<file path="src/rtl/bcd_stopwatch_ctrl_if.sv">
// bcd_stopwatch_ctrl_if: command and display bundle for the BCD stopwatch controller
//   i_start/i_stop/i_clear/i_lap : one-cycle command pulses
//   i_target                     : packed BCD alarm value, 0 disables the alarm
//   o_cnt/o_lap                  : running count and last captured lap, packed BCD
//   o_running/o_done             : registered state decodes
//   o_ovf/o_tick                 : one-cycle event pulses
interface bcd_stopwatch_ctrl_if #(
    parameter int NUM_DIGITS = 4
);
    logic                      i_start;
    logic                      i_stop;
    logic                      i_clear;
    logic                      i_lap;
    logic [4*NUM_DIGITS-1:0]   i_target;
    logic [4*NUM_DIGITS-1:0]   o_cnt;
    logic [4*NUM_DIGITS-1:0]   o_lap;
    logic                      o_running;
    logic                      o_done;
    logic                      o_ovf;
    logic                      o_tick;
    modport master (
        output i_start, i_stop, i_clear, i_lap, i_target,
        input  o_cnt, o_lap, o_running, o_done, o_ovf, o_tick
    );
    modport slave (
        input  i_start, i_stop, i_clear, i_lap, i_target,
        output o_cnt, o_lap, o_running, o_done, o_ovf, o_tick
    );
endinterface

</file>
<file path="src/rtl/bcd_stopwatch_ctrl.sv">
// bcd_stopwatch_ctrl: start/stop/lap BCD stopwatch with prescaler, overflow and target alarm
//   i_clk  : clock
//   i_sclr : synchronous active-high reset
//   bus    : bcd_stopwatch_ctrl_if slave (commands, target, count/lap/status outputs)
module bcd_stopwatch_ctrl #(
    parameter int NUM_DIGITS = 4,
    parameter int TICK_DIV   = 1000,
    parameter int DIV_WIDTH  = 10
) (
    input  logic                  i_clk,
    input  logic                  i_sclr,
    bcd_stopwatch_ctrl_if.slave   bus
);
    typedef enum logic [1:0] {S_IDLE, S_RUN, S_PAUSE, S_DONE} state_t;
    state_t                  r_state;
    state_t                  w_next;
    logic [DIV_WIDTH-1:0]    r_pre;
    logic [DIV_WIDTH-1:0]    w_pre_nxt;
    logic [4*NUM_DIGITS-1:0] r_cnt;
    logic [4*NUM_DIGITS-1:0] r_lap;
    logic [4*NUM_DIGITS-1:0] w_cnt_nxt;
    logic                    r_running;
    logic                    r_done;
    logic                    r_ovf;
    logic                    r_tick;
    logic                    w_adv;
    logic                    w_wrap;
    logic                    w_carry;
    logic                    w_match;
    assign w_adv     = r_state == S_RUN && !bus.i_stop && !bus.i_clear;
    assign w_wrap    = w_adv && r_pre == DIV_WIDTH'(TICK_DIV - 1);
    assign w_pre_nxt = bus.i_clear ? '0 : w_wrap ? '0 : w_adv ? r_pre + DIV_WIDTH'(1) : r_pre;
    // Ripple carry: digit k advances only when every lower digit is 9; w_carry ends as the wrap flag.
    always_comb begin
        w_carry = w_wrap;
        w_cnt_nxt = r_cnt;
        for (int k = 0; k < NUM_DIGITS; k++) begin
            w_cnt_nxt[4*k+:4] = !w_carry ? r_cnt[4*k+:4] : r_cnt[4*k+:4] == 4'd9 ? 4'd0 : r_cnt[4*k+:4] + 4'd1;
            w_carry = w_carry && r_cnt[4*k+:4] == 4'd9;
        end
    end
    // Only evaluated on a tick, so a target already passed waits for the wrap; the post-wrap zero never matches.
    assign w_match = w_wrap && |bus.i_target && w_cnt_nxt == bus.i_target;
    always_comb begin
        w_next = r_state;
        case (r_state)
            S_IDLE:  w_next = bus.i_start ? S_RUN : S_IDLE;
            S_RUN:   w_next = bus.i_stop ? S_PAUSE : w_match ? S_DONE : S_RUN;
            S_PAUSE: w_next = bus.i_start ? S_RUN : S_PAUSE;
            default: w_next = S_DONE;
        endcase
        if (bus.i_clear) w_next = S_IDLE;
    end
    always_ff @(posedge i_clk) begin
        if (i_sclr) begin
            r_state   <= S_IDLE;
            r_pre     <= '0;
            r_cnt     <= '0;
            r_lap     <= '0;
            r_running <= 1'b0;
            r_done    <= 1'b0;
            r_ovf     <= 1'b0;
            r_tick    <= 1'b0;
        end else begin
            r_state   <= w_next;
            r_pre     <= w_pre_nxt;
            r_cnt     <= bus.i_clear ? '0 : w_cnt_nxt;
            r_lap     <= bus.i_clear ? '0 : bus.i_lap ? r_cnt : r_lap;
            r_running <= w_next == S_RUN;
            r_done    <= w_next == S_DONE;
            r_ovf     <= w_carry;
            r_tick    <= w_wrap;
        end
    end
    assign bus.o_cnt     = r_cnt;
    assign bus.o_lap     = r_lap;
    assign bus.o_running = r_running;
    assign bus.o_done    = r_done;
    assign bus.o_ovf     = r_ovf;
    assign bus.o_tick    = r_tick;
endmodule

</file>
<file path="src/flat_wrapper.sv">
// flat-port wrapper written by rule: the top's interface ports become plain ports
module bcd_stopwatch_ctrl_flat 
#(
    parameter int NUM_DIGITS = 4,
    parameter int TICK_DIV   = 1000,
    parameter int DIV_WIDTH  = 10
)
  (i_clk, i_sclr, bus_i_start, bus_i_stop, bus_i_clear, bus_i_lap, bus_i_target, bus_o_cnt, bus_o_lap, bus_o_running, bus_o_done, bus_o_ovf, bus_o_tick);
  bcd_stopwatch_ctrl_if #(.NUM_DIGITS(NUM_DIGITS)) bus_i ();
  input  logic i_clk;
  input  logic i_sclr;
  input wire logic [$bits(bus_i.i_start)-1:0] bus_i_start;
  input wire logic [$bits(bus_i.i_stop)-1:0] bus_i_stop;
  input wire logic [$bits(bus_i.i_clear)-1:0] bus_i_clear;
  input wire logic [$bits(bus_i.i_lap)-1:0] bus_i_lap;
  input wire logic [$bits(bus_i.i_target)-1:0] bus_i_target;
  output wire logic [$bits(bus_i.o_cnt)-1:0] bus_o_cnt;
  output wire logic [$bits(bus_i.o_lap)-1:0] bus_o_lap;
  output wire logic [$bits(bus_i.o_running)-1:0] bus_o_running;
  output wire logic [$bits(bus_i.o_done)-1:0] bus_o_done;
  output wire logic [$bits(bus_i.o_ovf)-1:0] bus_o_ovf;
  output wire logic [$bits(bus_i.o_tick)-1:0] bus_o_tick;
  assign bus_i.i_start = bus_i_start;
  assign bus_i.i_stop = bus_i_stop;
  assign bus_i.i_clear = bus_i_clear;
  assign bus_i.i_lap = bus_i_lap;
  assign bus_i.i_target = bus_i_target;
  assign bus_o_cnt = bus_i.o_cnt;
  assign bus_o_lap = bus_i.o_lap;
  assign bus_o_running = bus_i.o_running;
  assign bus_o_done = bus_i.o_done;
  assign bus_o_ovf = bus_i.o_ovf;
  assign bus_o_tick = bus_i.o_tick;
  bcd_stopwatch_ctrl #(.NUM_DIGITS(NUM_DIGITS), .TICK_DIV(TICK_DIV), .DIV_WIDTH(DIV_WIDTH)) u_core (.i_clk(i_clk), .i_sclr(i_sclr), .bus(bus_i));
endmodule
</file>
<file path="config.mk">
export PLATFORM = ihp-sg13g2
export DESIGN_NAME = bcd_stopwatch_ctrl_flat
export DESIGN_NICKNAME = d
export VERILOG_FILES = /design/src/rtl/bcd_stopwatch_ctrl_if.sv /design/src/rtl/bcd_stopwatch_ctrl.sv /design/src/flat_wrapper.sv
export SDC_FILE = /design/constraint.sdc
export NUM_CORES = 1
export LEC_CHECK = 0
export BUFFER_PORTS_ARGS = -buffer_cell sg13g2_buf_2
export CAP_MARGIN = 0
export CELL_PAD_IN_SITES_DETAIL_PLACEMENT = 1
export CELL_PAD_IN_SITES_GLOBAL_PLACEMENT = 1
export CORE_MARGIN = 25
export CORE_UTILIZATION = 47
export DETAILED_ROUTE_END_ITERATION = 10
export PLACE_DENSITY = 0.91
export SYNTH_ARGS = -nofsm -noshare
export SYNTH_HDL_FRONTEND = slang
export SYNTH_SLANG_ARGS = --single-unit
export TNS_END_PERCENT = 50
</file>
<file path="constraint.sdc">
create_clock -name i_clk -period 3.5 [get_ports i_clk]
set_input_delay 0.525 -clock i_clk [delete_from_list [all_inputs] [get_ports i_clk]]
set_output_delay 0.525 -clock i_clk [all_outputs]
set_load 0.1 [all_outputs]
</file>
<file path="ihp-sg13g2_excerpts/config.mk">
# From ihp-sg13g2/config.mk (excerpt)
# The design's config.mk overrides what is set with ?=.
export DONT_USE_CELLS += \
sg13g2_lgcp_1 \
sg13g2_sighold \
sg13g2_slgcp_1 \
sg13g2_dfrbp_2
export IO_PLACER_V ?= Metal2
export IO_PLACER_H ?= Metal3
export CORE_MARGIN ?= 17.5
export PLACE_DENSITY ?= 0.65
export MIN_ROUTING_LAYER    ?= Metal2
export MAX_ROUTING_LAYER    ?= Metal5
</file>
<file path="ihp-sg13g2_excerpts/tech.lef">
# From ihp-sg13g2/lef/sg13g2_tech.lef (excerpt)
LAYER Metal2
  TYPE ROUTING ;
  DIRECTION VERTICAL ;
  PITCH 0.48 ;
  WIDTH 0.20 ;
END Metal2
LAYER Metal3
  TYPE ROUTING ;
  DIRECTION HORIZONTAL ;
  PITCH 0.42 ;
  WIDTH 0.20 ;
END Metal3
LAYER Metal4
  TYPE ROUTING ;
  DIRECTION VERTICAL ;
  PITCH 0.48 ;
  WIDTH 0.20 ;
END Metal4
LAYER Metal5
  TYPE ROUTING ;
  DIRECTION HORIZONTAL ;
  PITCH 0.42 ;
  WIDTH 0.20 ;
END Metal5
# From ihp-sg13g2/lef/sg13g2_stdcell.lef (excerpt)
SITE CoreSite
  CLASS CORE ;
  SIZE 0.48 BY 3.78 ;
END CoreSite
</file>
<file path="ihp-sg13g2_excerpts/setRC.tcl">
# From ihp-sg13g2/setRC.tcl (excerpt)
# kohm/um and pF/um, for estimates until the routed wires are extracted.
set_layer_rc -layer Metal2 -resistance 2.53519E-03 -capacitance 1.69121E-04
set_layer_rc -layer Metal3 -resistance 1.54329E-03 -capacitance 1.82832E-04
set_layer_rc -layer Metal4 -resistance 6.31424E-04 -capacitance 1.66454E-04
set_layer_rc -layer Metal5 -resistance 6.84051E-04 -capacitance 8.57431E-05
set_wire_rc -signal -resistance 2.07259E-03 -capacitance 1.73072E-04
set_wire_rc -clock -resistance 2.48603E-03 -capacitance 1.44812E-04
</file>
<file path="ihp-sg13g2_excerpts/cells.lib">
/* Parts of the Liberty data used for synthesis and timing (excerpt, values as in the source).
   Cells: for some kinds of gate, the type with the most total area after synthesis (run 1). Some
   cells of the worst setup path after synthesis (run 1) are included. Delay tables are given for
   some arcs of that path. Everything else is left out. */
/* ihp-sg13g2/lib/sg13g2_stdcell_typ_1p20V_25C.lib */
library (sg13g2_stdcell_typ_1p20V_25C) {
  delay_model : table_lookup;
  capacitive_load_unit (1,pf);
  leakage_power_unit : "1pW";
  time_unit : "1ns";
  voltage_unit : "1V";
  input_threshold_pct_fall : 50;
  input_threshold_pct_rise : 50;
  nom_temperature : 25;
  nom_voltage : 1.2;
  output_threshold_pct_fall : 50;
  output_threshold_pct_rise : 50;
  slew_lower_threshold_pct_fall : 20;
  slew_lower_threshold_pct_rise : 20;
  slew_upper_threshold_pct_fall : 80;
  slew_upper_threshold_pct_rise : 80;
  operating_conditions (sg13g2_stdcell_typ_1p20V_25C) {
    process : 1;
    temperature : 25;
    voltage : 1.2;
  }
  lu_table_template (TIMING_DELAY_7x7ds1) {
    variable_1 : input_net_transition;
    variable_2 : total_output_net_capacitance;
  }
  cell (sg13g2_a21oi_1) {
    area : 9.072;
    cell_leakage_power : 114.477;
    pin (Y) {
      direction : "output";
      function : "!((A1*A2)+B1)";
    }
    pin (A1) {
      direction : "input";
      capacitance : 0.00301392;
    }
    pin (A2) {
      direction : "input";
      capacitance : 0.00304949;
    }
    pin (B1) {
      direction : "input";
      capacitance : 0.00287829;
    }
  }
  cell (sg13g2_dfrbpq_1) {
    area : 48.9888;
    cell_leakage_power : 510.516;
    pin (Q) {
      direction : "output";
      function : "IQ";
      timing () {
        related_pin : "CLK";
        timing_sense : non_unate;
        timing_type : rising_edge;
        cell_rise (TIMING_DELAY_7x7ds1) {
          index_1 ("0.0186, 0.0966, 0.174, 0.3294, 0.6408, 1.263, 2.5074");
          index_2 ("0.001, 0.0234, 0.039, 0.0648, 0.108, 0.18, 0.3");
          values ( \
            "0.156312, 0.221556, 0.264872, 0.336742, 0.456284, 0.655461, 0.98727", \
            "0.193883, 0.259702, 0.303134, 0.374646, 0.494267, 0.693571, 1.02603", \
            "0.219552, 0.28525, 0.328671, 0.400172, 0.519756, 0.718981, 1.05283", \
            "0.258003, 0.323679, 0.367198, 0.438686, 0.558207, 0.75734, 1.0894", \
            "0.313349, 0.378983, 0.422406, 0.494019, 0.613563, 0.812697, 1.14462", \
            "0.389671, 0.455303, 0.498808, 0.570266, 0.689911, 0.889149, 1.22102", \
            "0.492522, 0.55849, 0.601935, 0.673454, 0.793027, 0.992345, 1.32417" \
          );
        }
      }
    }
    pin (CLK) {
      direction : "input";
      capacitance : 0.00276968;
    }
    pin (D) {
      direction : "input";
      capacitance : 0.00141962;
    }
    pin (RESET_B) {
      direction : "input";
      capacitance : 0.00508666;
    }
    ff (IQ,IQN) {
      clear : "RESET_B'";
      clocked_on : "CLK";
      next_state : "D";
    }
  }
  cell (sg13g2_nand2_1) {
    area : 7.2576;
    cell_leakage_power : 81.2456;
    pin (Y) {
      direction : "output";
      function : "!(A*B)";
    }
    pin (A) {
      direction : "input";
      capacitance : 0.00288593;
    }
    pin (B) {
      direction : "input";
      capacitance : 0.00297812;
    }
  }
  cell (sg13g2_o21ai_1) {
    area : 9.072;
    pin (Y) {
      direction : "output";
      function : "!((A1+A2)*B1)";
      timing () {
        related_pin : "A2";
        timing_sense : negative_unate;
        timing_type : combinational;
        cell_rise (TIMING_DELAY_7x7ds1) {
          index_1 ("0.0186, 0.0966, 0.174, 0.3294, 0.6408, 1.263, 2.5074");
          index_2 ("0.001, 0.0234, 0.039, 0.0648, 0.108, 0.18, 0.3");
          values ( \
            "0.0584838, 0.216364, 0.323736, 0.501108, 0.797254, 1.29094, 2.11355", \
            "0.0878974, 0.251992, 0.359716, 0.537206, 0.834034, 1.32767, 2.1505", \
            "0.108542, 0.286795, 0.394957, 0.572486, 0.869307, 1.3633, 2.186", \
            "0.138326, 0.351492, 0.466028, 0.646014, 0.942668, 1.43697, 2.25916", \
            "0.182284, 0.454787, 0.590403, 0.787454, 1.09313, 1.58775, 2.4096", \
            "0.246029, 0.602823, 0.773941, 1.01491, 1.36082, 1.8818, 2.7062", \
            "0.341258, 0.812032, 1.03885, 1.34698, 1.78162, 2.39048, 3.28783" \
          );
        }
      }
    }
    pin (A1) {
      direction : "input";
      capacitance : 0.00337155;
    }
    pin (A2) {
      direction : "input";
      capacitance : 0.0033406;
    }
    pin (B1) {
      direction : "input";
      capacitance : 0.00320963;
    }
  }
}
</file>
# ---- The excerpt's cells in the synthesized netlist (run 1)
# lib_cell n total_area_um2
set synth_cell_usage {}
lappend synth_cell_usage {dfrbpq_1 48 2351.5}
lappend synth_cell_usage {nand2_1 37 268.5}
lappend synth_cell_usage {a21oi_1 28 254.0}
lappend synth_cell_usage {o21ai_1 19 172.4}
lappend synth_cell_usage {{other types (30)} 203 2079.1}
lappend synth_cell_usage {total 335 5125.5}

# ---- Slew, load and delay along the worst setup path after synthesis (run 1)
# No wires, ideal clock.
dict set report synth_path_start {
  path_type {register to register}
  launch_clock_arrival_ns 0.0000
}
# lib_cell arc edge_in_out input_slew_ns output_load_pF cell_delay_ns out_arrival_ns
set synth_path_arcs {}
lappend synth_path_arcs {dfrbpq_1 CLK->Q rise->rise 0.0000 0.1149 0.4664 0.4664}
lappend synth_path_arcs {nor2b_2 B_N->Y rise->rise 0.4701 0.0119 0.2355 0.7019}
lappend synth_path_arcs {nand4_1 D->Y rise->fall 0.1176 0.0224 0.2881 0.9900}
lappend synth_path_arcs {or4_1 C->X fall->fall 0.3134 0.0026 0.2501 1.2401}
lappend synth_path_arcs {buf_2 A->X fall->fall 0.0454 0.0171 0.0953 1.3354}
lappend synth_path_arcs {o21ai_1 A2->Y fall->rise 0.0398 0.0088 0.1221 1.4575}
lappend synth_path_arcs {nand3_1 B->Y rise->fall 0.1243 0.0030 0.0984 1.5560}
lappend synth_path_arcs {a221oi_1 B2->Y fall->rise 0.0617 0.0088 0.1931 1.7490}
lappend synth_path_arcs {nand3_1 C->Y rise->fall 0.1791 0.0032 0.1152 1.8642}
lappend synth_path_arcs {o21ai_1 A2->Y fall->rise 0.0750 0.0014 0.0827 1.9470}
dict set report synth_capture {
  arrival_ns 1.9470
  required_time_ns 3.3711
  slack_ns 1.4241
}

==> results.rst, run 1 <==
.. list-table::
   :header-rows: 1

   * - Metric
     - Value
   * - Clock Latency Late Sink
     - 230 ps
   * - Count of port buffers added during placement
     - 57
   * - P&R area growth vs syn
     - 19.1%
   * - Dominant register cell in the synthesized netlist
     - sg13g2_dfrbpq_1
   * - Area occupied by multi-input gates
     - 2560 µm²
   * - Yosys Warn Count
     - 1
   * - Root buf cell
     - sg13g2_buf_4
   * - Number of gates resized after CTS
     - 0
   * - Most common library cells after synthesis
     - sg13g2_dfrbpq_1, sg13g2_nand2_1, sg13g2_a21oi_1
   * - Proportion of total power due to net switching
     - 15.0%
   * - First-pass iteration count of the detailed router
     - 4
   * - Pin count of the biggest net entering global routing
     - 9
   * - Post-detailed-route DRC marker count
     - 0
   * - Largest area contributor in the synthesized netlist
     - sg13g2_dfrbpq_1
   * - Clock skew after layout
     - 7.08 ps
   * - Num CTS Buffers
     - 9
   * - Drt first-iter violations
     - 187
   * - Antenna-violating nets left
     - 0
   * - Largest vdd supply drop
     - 2.54 mV
   * - Max-slew violation count
     - 0
   * - Layout Utilization
     - 57.7%
   * - Number of well taps
     - 0
   * - Sequential share of power
     - 73.8%
   * - Fraction of layout cells with a size suffix above 1
     - 16.0%
   * - Total detailed-routing wirelength
     - 12000 µm
   * - Post-CTS Setup Repair Bufs
     - 0
   * - Clock slew at reported path FFs
     - 50 ps
   * - Sort of element at the start of the critical path
     - flop
   * - Outcome
     - finished clean
   * - Proportion of netlist area held by the largest area contributor
     - 45.9%
   * - Wire length of the first global-routing pass
     - 18600 µm
   * - # Max-Cap Violations
     - 0
   * - Number of antenna violations at the first check in global routing
     - 0
   * - Post-detailed-route wirelength per cell
     - 26.7 µm
   * - Deepest level of the CTS H-tree
     - 3
   * - RD Place Congestion
     - 0.506
   * - Syn Inst Count
     - 335
   * - Critical Path AT
     - 2260 ps
   * - Number of nets in the layout
     - 473
   * - Netlist area before placement
     - 5130 µm²
   * - Io pins
     - 58
   * - Transition at the pin with the smallest max-transition slack
     - 408 ps
   * - Critical path class
     - flop to flop
   * - Pins over their fanout limit
     - 0
   * - Via count of the first global-routing pass
     - 2724
   * - Register Area
     - 2350 µm²
   * - CP required
     - 3600 ps
   * - Die Y
     - 154 µm
   * - Internal
     - 0.000853 W
   * - CTS sink cnt
     - 48
   * - Number of hold buffers added after cts
     - 0
   * - Synth top area cells
     - sg13g2_dfrbpq_1, sg13g2_nand2_1, sg13g2_a21oi_1
   * - Final Setup Violations
     - 0
   * - CTS max path bufs
     - 2
   * - CP Capture Type
     - flop
   * - Number of vias per cell after detailed routing
     - 5.96
   * - Max FO, Critical Path
     - 6
   * - Portion of the post-synthesis area used by sequential elements
     - 45.9%
   * - Fin. Hold Viols
     - 0
   * - Gr ovfl total
     - 0
   * - Row count
     - 27
   * - Synth cell types
     - 34
   * - Part of the total power dissipated in combinational logic
     - 4.9%
   * - Leak
     - 253 nW
   * - Vias
     - 2678
   * - Time the worst path needs with I/O delays and setup
     - 2160 ps
   * - Starting density of the core
     - 48.4%
   * - Type of the tightest min-delay check
     - flop to flop
   * - Most common cell in the synthesized netlist
     - sg13g2_dfrbpq_1
   * - Die outline area
     - 23800 µm²
   * - Global Route Usage Sum
     - 6.96%
   * - Post-synthesis sequential element count
     - 48
   * - Fillers
     - 764
   * - Clk network pwr share
     - 21.3%
   * - Die outline width
     - 154 µm
   * - Upper clock frequency limit
     - 462 MHz
   * - PD cells
     - 165 nW/µm²
   * - CTS tree
     - done
   * - Post-route clock period utilization
     - 61.8%
   * - Setup tns final
     - 0 ps
   * - Inserted Diodes
     - 0
   * - Syn_area_per_cell
     - 15.3 µm²
   * - Detailed placer's ending HPWL
     - 9730 µm
   * - Slew margin rel.
     - 83.7%
   * - Sw Pwr
     - 0.000151 W
   * - Core area
     - 10600 µm²
   * - Unrepaired setup endpoints after global routing
     - no
==> power groups by stage <==
stage                     Combinational, W  Clock (W)  Sequential (W)
after floorplan                  0.0000258          0        0.000753
after global placement           0.0000464          0        0.000752
after detailed placement         0.0000477          0        0.000752
after CTS                        0.0000479   0.000223        0.000741
after global routing             0.0000546   0.000244        0.000740
final                            0.0000492   0.000214        0.000741
==> routing by layer <==
layer	global-route usage, %	vias to the layer above	wire [µm]
Metal4	0.191	4	494
Metal1	-	1383	-
Metal5	0	-	94
Metal3	9.66	68	4850
Metal2	19.1	1223	6550
==> sequential cells by signal (all words and copies together) (netlist names) <==
signal,cells
u_core.bus.o_cnt,16
u_core.bus.o_done,1
u_core.bus.o_lap,16
u_core.bus.o_ovf,1
u_core.bus.o_running,1
u_core.bus.o_tick,1
u_core.r_pre,10
u_core.r_state,2
==> cell families (layout without fill, tap and decap cells) <==
kind of cell / after synthesis / in the layout / share of synthesized area, %
and+or+nand+nor: 170 / 170 / 30.6
buffers and inverters: 29 / 96 / 3.96
muxes: 3 / 3 / 1.06
DFF: 48 / 48 / 45.9
xor gates and xnor gates: 28 / 28 / 7.93
other: 1 / 48 / 0.142
AOI/OAI and AO/OA: 56 / 56 / 10.4
==> per-stage QoR <==
step	total power (W)	std cells	worst slack, ps	hold WS [ps]	cell area (µm²)
3_3_place_gp	0.000798	440	1350	292	5970
2_1_floorplan	0.000779	382	1420	303	5470
3_5_place_dp	0.000799	440	1240	295	5970
4_1_cts	0.00101	449	1360	309	6110
5_1_grt	0.00104	449	1180	331	6110
6_report	0.00100	449	1340	307	6110
==> path summary, 6_finish.rpt <==
kind                    endpoint  depth (start not counted)  slack, ps                start
max            u_core.bus.o_done                          8       1340  u_core.bus.o_cnt[3]
min          u_core.bus.o_lap[1]                          2        310  u_core.bus.o_lap[1]
max reg2reg    u_core.bus.o_done                          8       1340  u_core.bus.o_cnt[3]
min reg2reg  u_core.bus.o_lap[1]                          2        310  u_core.bus.o_lap[1]
==> cell type report <==
type / instances / area share [%]
clock buffers: 9 / 2.14
inverters: 14 / 1.28
multi-input cells: 257 / 42.0
flip-flops and latches: 48 / 38.5
tie cells: 48 / 5.71
repair buffers: 73 / 10.4
==> worst max-delay path: stages, from the launching register on <==
cell and delay [ps]:
sg13g2_dfrbpq_1 250, sg13g2_nor2b_2 180, sg13g2_nand4_1 390, sg13g2_nor4_2 370
sg13g2_nand3_1 210, sg13g2_a21o_1 160, sg13g2_a221oi_1 210, sg13g2_nand3_1 140
sg13g2_o21ai_1 110
==> placed cells by master (no fill, tap or decap), drive strengths merged <==
cell,n
xnor2,16
nor4,13
a21oi,28
or4,2
a22oi,5
inv,14
or3,3
nor2b,11
mux2,3
xor2,12
nand3b,3
nand4,11
buf,82
or2,2
and3,1
and4,6
a21o,3
nor2,28
nand2b,26
tiehi,48
o21ai,19
dfrbpq,48
nand2,37
a221oi,1
nand3,17
nor3,5
and2,5
Note: power is estimated with default switching activity, not from simulation.
==> run 2: changes to the inputs <==
- CORE_UTILIZATION: 47 -> 44
- PLACE_DENSITY: 0.91 -> 0.86
- clock period: 3.5 -> 2.23 ns (I/O delays scaled with it)
==> run 2 against run 1 <==
Register-to-register slack worse by 1100 ps. Clock skew about the same. Cell area increased by 0.27%. Flip-flop and latch count stayed put. Final cell count is 0.45% higher. Global-route usage is 0.29 points lower. Critical path depth did not move. Critical endpoint unchanged. Via count down 2.1%. Clock-buffer cell count is the same. Routed wire length decreased by 1.8%. Non-clock buffer count grew 2. Hold slack lost 33 ps.
==> results.rst, run 2 (synthesized netlist as in run 1, its figures left out) <==
.. list-table::
   :header-rows: 1

   * - Metric
     - Value
   * - CTS sink cnt
     - 48 (unchanged)
   * - CTS max path bufs
     - 2 (unchanged)
   * - Slowest cell on crit path
     - sg13g2_nor4_2
   * - Sort of element at the start of the critical path
     - flop
   * - Max FO, Critical Path
     - 6 (unchanged)
   * - RD Place Congestion
     - 0.470 (-7.2%)
   * - Maximum single-stage delay on the critical path
     - 310 ps (-80 ps)
   * - Kind of cell adding the most delay to the critical path
     - simple AND/OR/NAND/NOR gates
   * - Largest vdd supply drop
     - 3.09 mV (+22%)
   * - Wire length of the first global-routing pass
     - 18400 µm (-1.2%)
   * - Detailed placer's ending HPWL
     - 9660 µm (-0.66%)
   * - Leak
     - 299 nW (+18%)
   * - Minimum setup slack after placement
     - 179 ps (-1060 ps)
   * - Setup tns final
     - 0 ps (unchanged)
   * - Reg-to-Reg End
     - u_core.bus.o_done
   * - Io pins
     - 58 (unchanged)
   * - Pins over their fanout limit
     - 0 (unchanged)
   * - Total detailed-routing wirelength
     - 11800 µm (-1.8%)
   * - # Max-Cap Violations
     - 0 (unchanged)
   * - First-pass iteration count of the detailed router
     - 4 (unchanged)
   * - Via count of the first global-routing pass
     - 2768 (+1.6%)
   * - Pin count of the biggest net entering global routing
     - 9 (unchanged)
   * - Top library cells by usage in the layout, fill and taps aside
     - sg13g2_buf_2, sg13g2_dfrbpq_1, sg13g2_tiehi, sg13g2_nand2_1, sg13g2_a21oi_1
   * - Inserted Diodes
     - 0 (unchanged)
   * - R2R depth
     - 8 (unchanged)
   * - Outcome
     - finished clean
   * - Row count
     - 28 (+3.7%)
   * - Type of the tightest min-delay check
     - input port to flop
   * - Critical path's most frequent cell
     - sg13g2_nand3_1
   * - Clock slew at reported path FFs
     - 50 ps (about the same)
   * - Final Setup Violations
     - 0 (unchanged)
   * - Upper clock frequency limit
     - 506 MHz (+9.4%)
   * - Number of well taps
     - 0 (unchanged)
   * - Die Y
     - 158 µm (+2.3%)
   * - Worst setup path startpoint
     - u_core.r_state[0]
   * - Vias
     - 2621 (-2.1%)
   * - Post-detailed-route wirelength per cell
     - 26.1 µm (-2.2%)
   * - Drt first-iter violations
     - 138 (-26%)
   * - Antenna-violating nets left
     - 0 (unchanged)
   * - Number of cells on the critical path
     - 8 (unchanged)
   * - Worst path bufs/invs
     - 0 (unchanged)
   * - Minimum setup slack in the final design
     - 252 ps (-1080 ps)
   * - Critical-path cell list
     - and2_1 -> nand3_1 -> nor4_2 -> nand3_1 -> a21o_1 -> a221oi_1 -> nand3_1 -> o21ai_1
   * - Number of nets in the layout
     - 475 (+0.42%)
   * - Endpoint of the worst setup timing path
     - u_core.bus.o_done
   * - Global Route Usage Sum
     - 6.67% (-0.29 points)
   * - Critical path class
     - flop to flop
   * - Slew margin rel.
     - 85.2% (+1.5 points)
   * - Number of gates resized after CTS
     - 0 (unchanged)
   * - Register-to-Register Setup Slack
     - 250 ps (-1080 ps)
   * - Critical Path AT
     - 2080 ps (-180 ps)
   * - Root buf cell
     - sg13g2_buf_4
   * - Starting density of the core
     - 45.2% (-3.2 points)
   * - Fin. Hold Viols
     - 0 (unchanged)
   * - Clock Latency Late Sink
     - 230 ps (about the same)
   * - Die outline area
     - 24900 µm² (+4.6%)
   * - Core area
     - 11300 µm² (+7.1%)
   * - Time the worst path needs with I/O delays and setup
     - 1980 ps (-186 ps)
   * - Post-route clock period utilization
     - 88.7% (+27 points)
   * - Post-CTS Setup Repair Bufs
     - 0 (unchanged)
   * - Number of vias per cell after detailed routing
     - 5.81 (-2.6%)
   * - CP required
     - 2340 ps (-1260 ps)
   * - Num CTS Buffers
     - 9 (unchanged)
   * - Deepest level of the CTS H-tree
     - 3 (unchanged)
   * - Reg-to-reg critical path startpoint
     - u_core.r_state[0]
   * - Gr ovfl total
     - 0 (unchanged)
   * - Post-detailed-route DRC marker count
     - 0 (unchanged)
   * - WHS Path Cells
     - 2 (unchanged)
   * - Max-slew violation count
     - 0 (unchanged)
   * - Final-layout worst hold slack
     - 274 ps (-32.6 ps)
   * - PD cells
     - 258 nW/µm² (+57%)
   * - Transition at the pin with the smallest max-transition slack
     - 371 ps (-37.1 ps)
   * - Unrepaired setup endpoints after global routing
     - no
   * - Most common library cell in the layout ignoring fill and taps
     - sg13g2_buf_2
   * - P&R area growth vs syn
     - 19.4%
   * - Die outline width
     - 158 µm (+2.3%)
   * - Number of hold buffers added after cts
     - 0 (unchanged)
   * - Number of antenna violations at the first check in global routing
     - 0 (unchanged)
   * - CTS tree
     - done
   * - Count of port buffers added during placement
     - 57 (unchanged)
   * - Fraction of layout cells with a size suffix above 1
     - 16.2% (+0.15 points)
   * - CP Capture Type
     - flop
   * - Clock skew after layout
     - 7.07 ps (-0.00545 ps)
[run 2: cell count changes in the layout (fill, tap and decap cells not counted), sizes merged]
cell / delta
buf: +2
[run 2: worst reg2reg max path, stage by stage (launching register included)]
cell,delay (ps)
sg13g2_dfrbpq_1,250
sg13g2_and2_1,160
sg13g2_nand3_1,280
sg13g2_nor4_2,310
sg13g2_nand3_1,190
sg13g2_a21o_1,160
sg13g2_a221oi_1,250
sg13g2_nand3_1,160
sg13g2_o21ai_1,100
[run 2: how the worst min path moves through the flow]
stage	from	end	slack (ps)
5_1_grt	i_sclr	u_core.bus.o_ovf	250
2_1_floorplan	u_core.r_state[1]	u_core.bus.o_done	300
6_report	i_sclr	u_core.bus.o_ovf	270
3_3_place_gp	u_core.bus.o_lap[1]	u_core.bus.o_lap[1]	290
4_1_cts	i_sclr	u_core.bus.o_ovf	260
3_5_place_dp	u_core.bus.o_lap[7]	u_core.bus.o_lap[7]	300
[run 2: final cells by class]
cell class,count,area (µm²)
timing repair buffer,75,650
sequential,48,2350
tie,48,348
fill,821,5210
inverter,14,78.0
multi-input combinational,257,2560
clock buffer,9,131
[run 2: layer usage]
metal / routed length, µm / global-route usage [%] / vias to the layer above / part of all wire (%)
Metal1: - / - / 1381 / -
Metal2: 6550 / 17.8 / 1189 / 56
Metal3: 4660 / 9.38 / 49 / 40
Metal4: 535 / 0.634 / 2 / 4.5
Metal5: 18 / 0 / - / 0.15
[run 2: metrics by stage]
stage	area, µm²	std cells	total power, W	utilization [%]
after floorplan	5470	382	0.00122	-
after global placement	5990	442	0.00125	52.9
after detailed placement	5990	442	0.00126	52.9
after CTS	6120	451	0.00159	54.0
after global routing	6120	451	0.00164	54.0
final	6120	451	0.00158	54.0
[run 2: power by group]
| part | internal [W] | switching, W | total, W |
|---|---|---|---|
| registers | 0.00116 | 0.00000142 | 0.00116 |
| logic | 0.0000284 | 0.0000491 | 0.0000775 |
| clock network | 0.000149 | 0.000186 | 0.000335 |
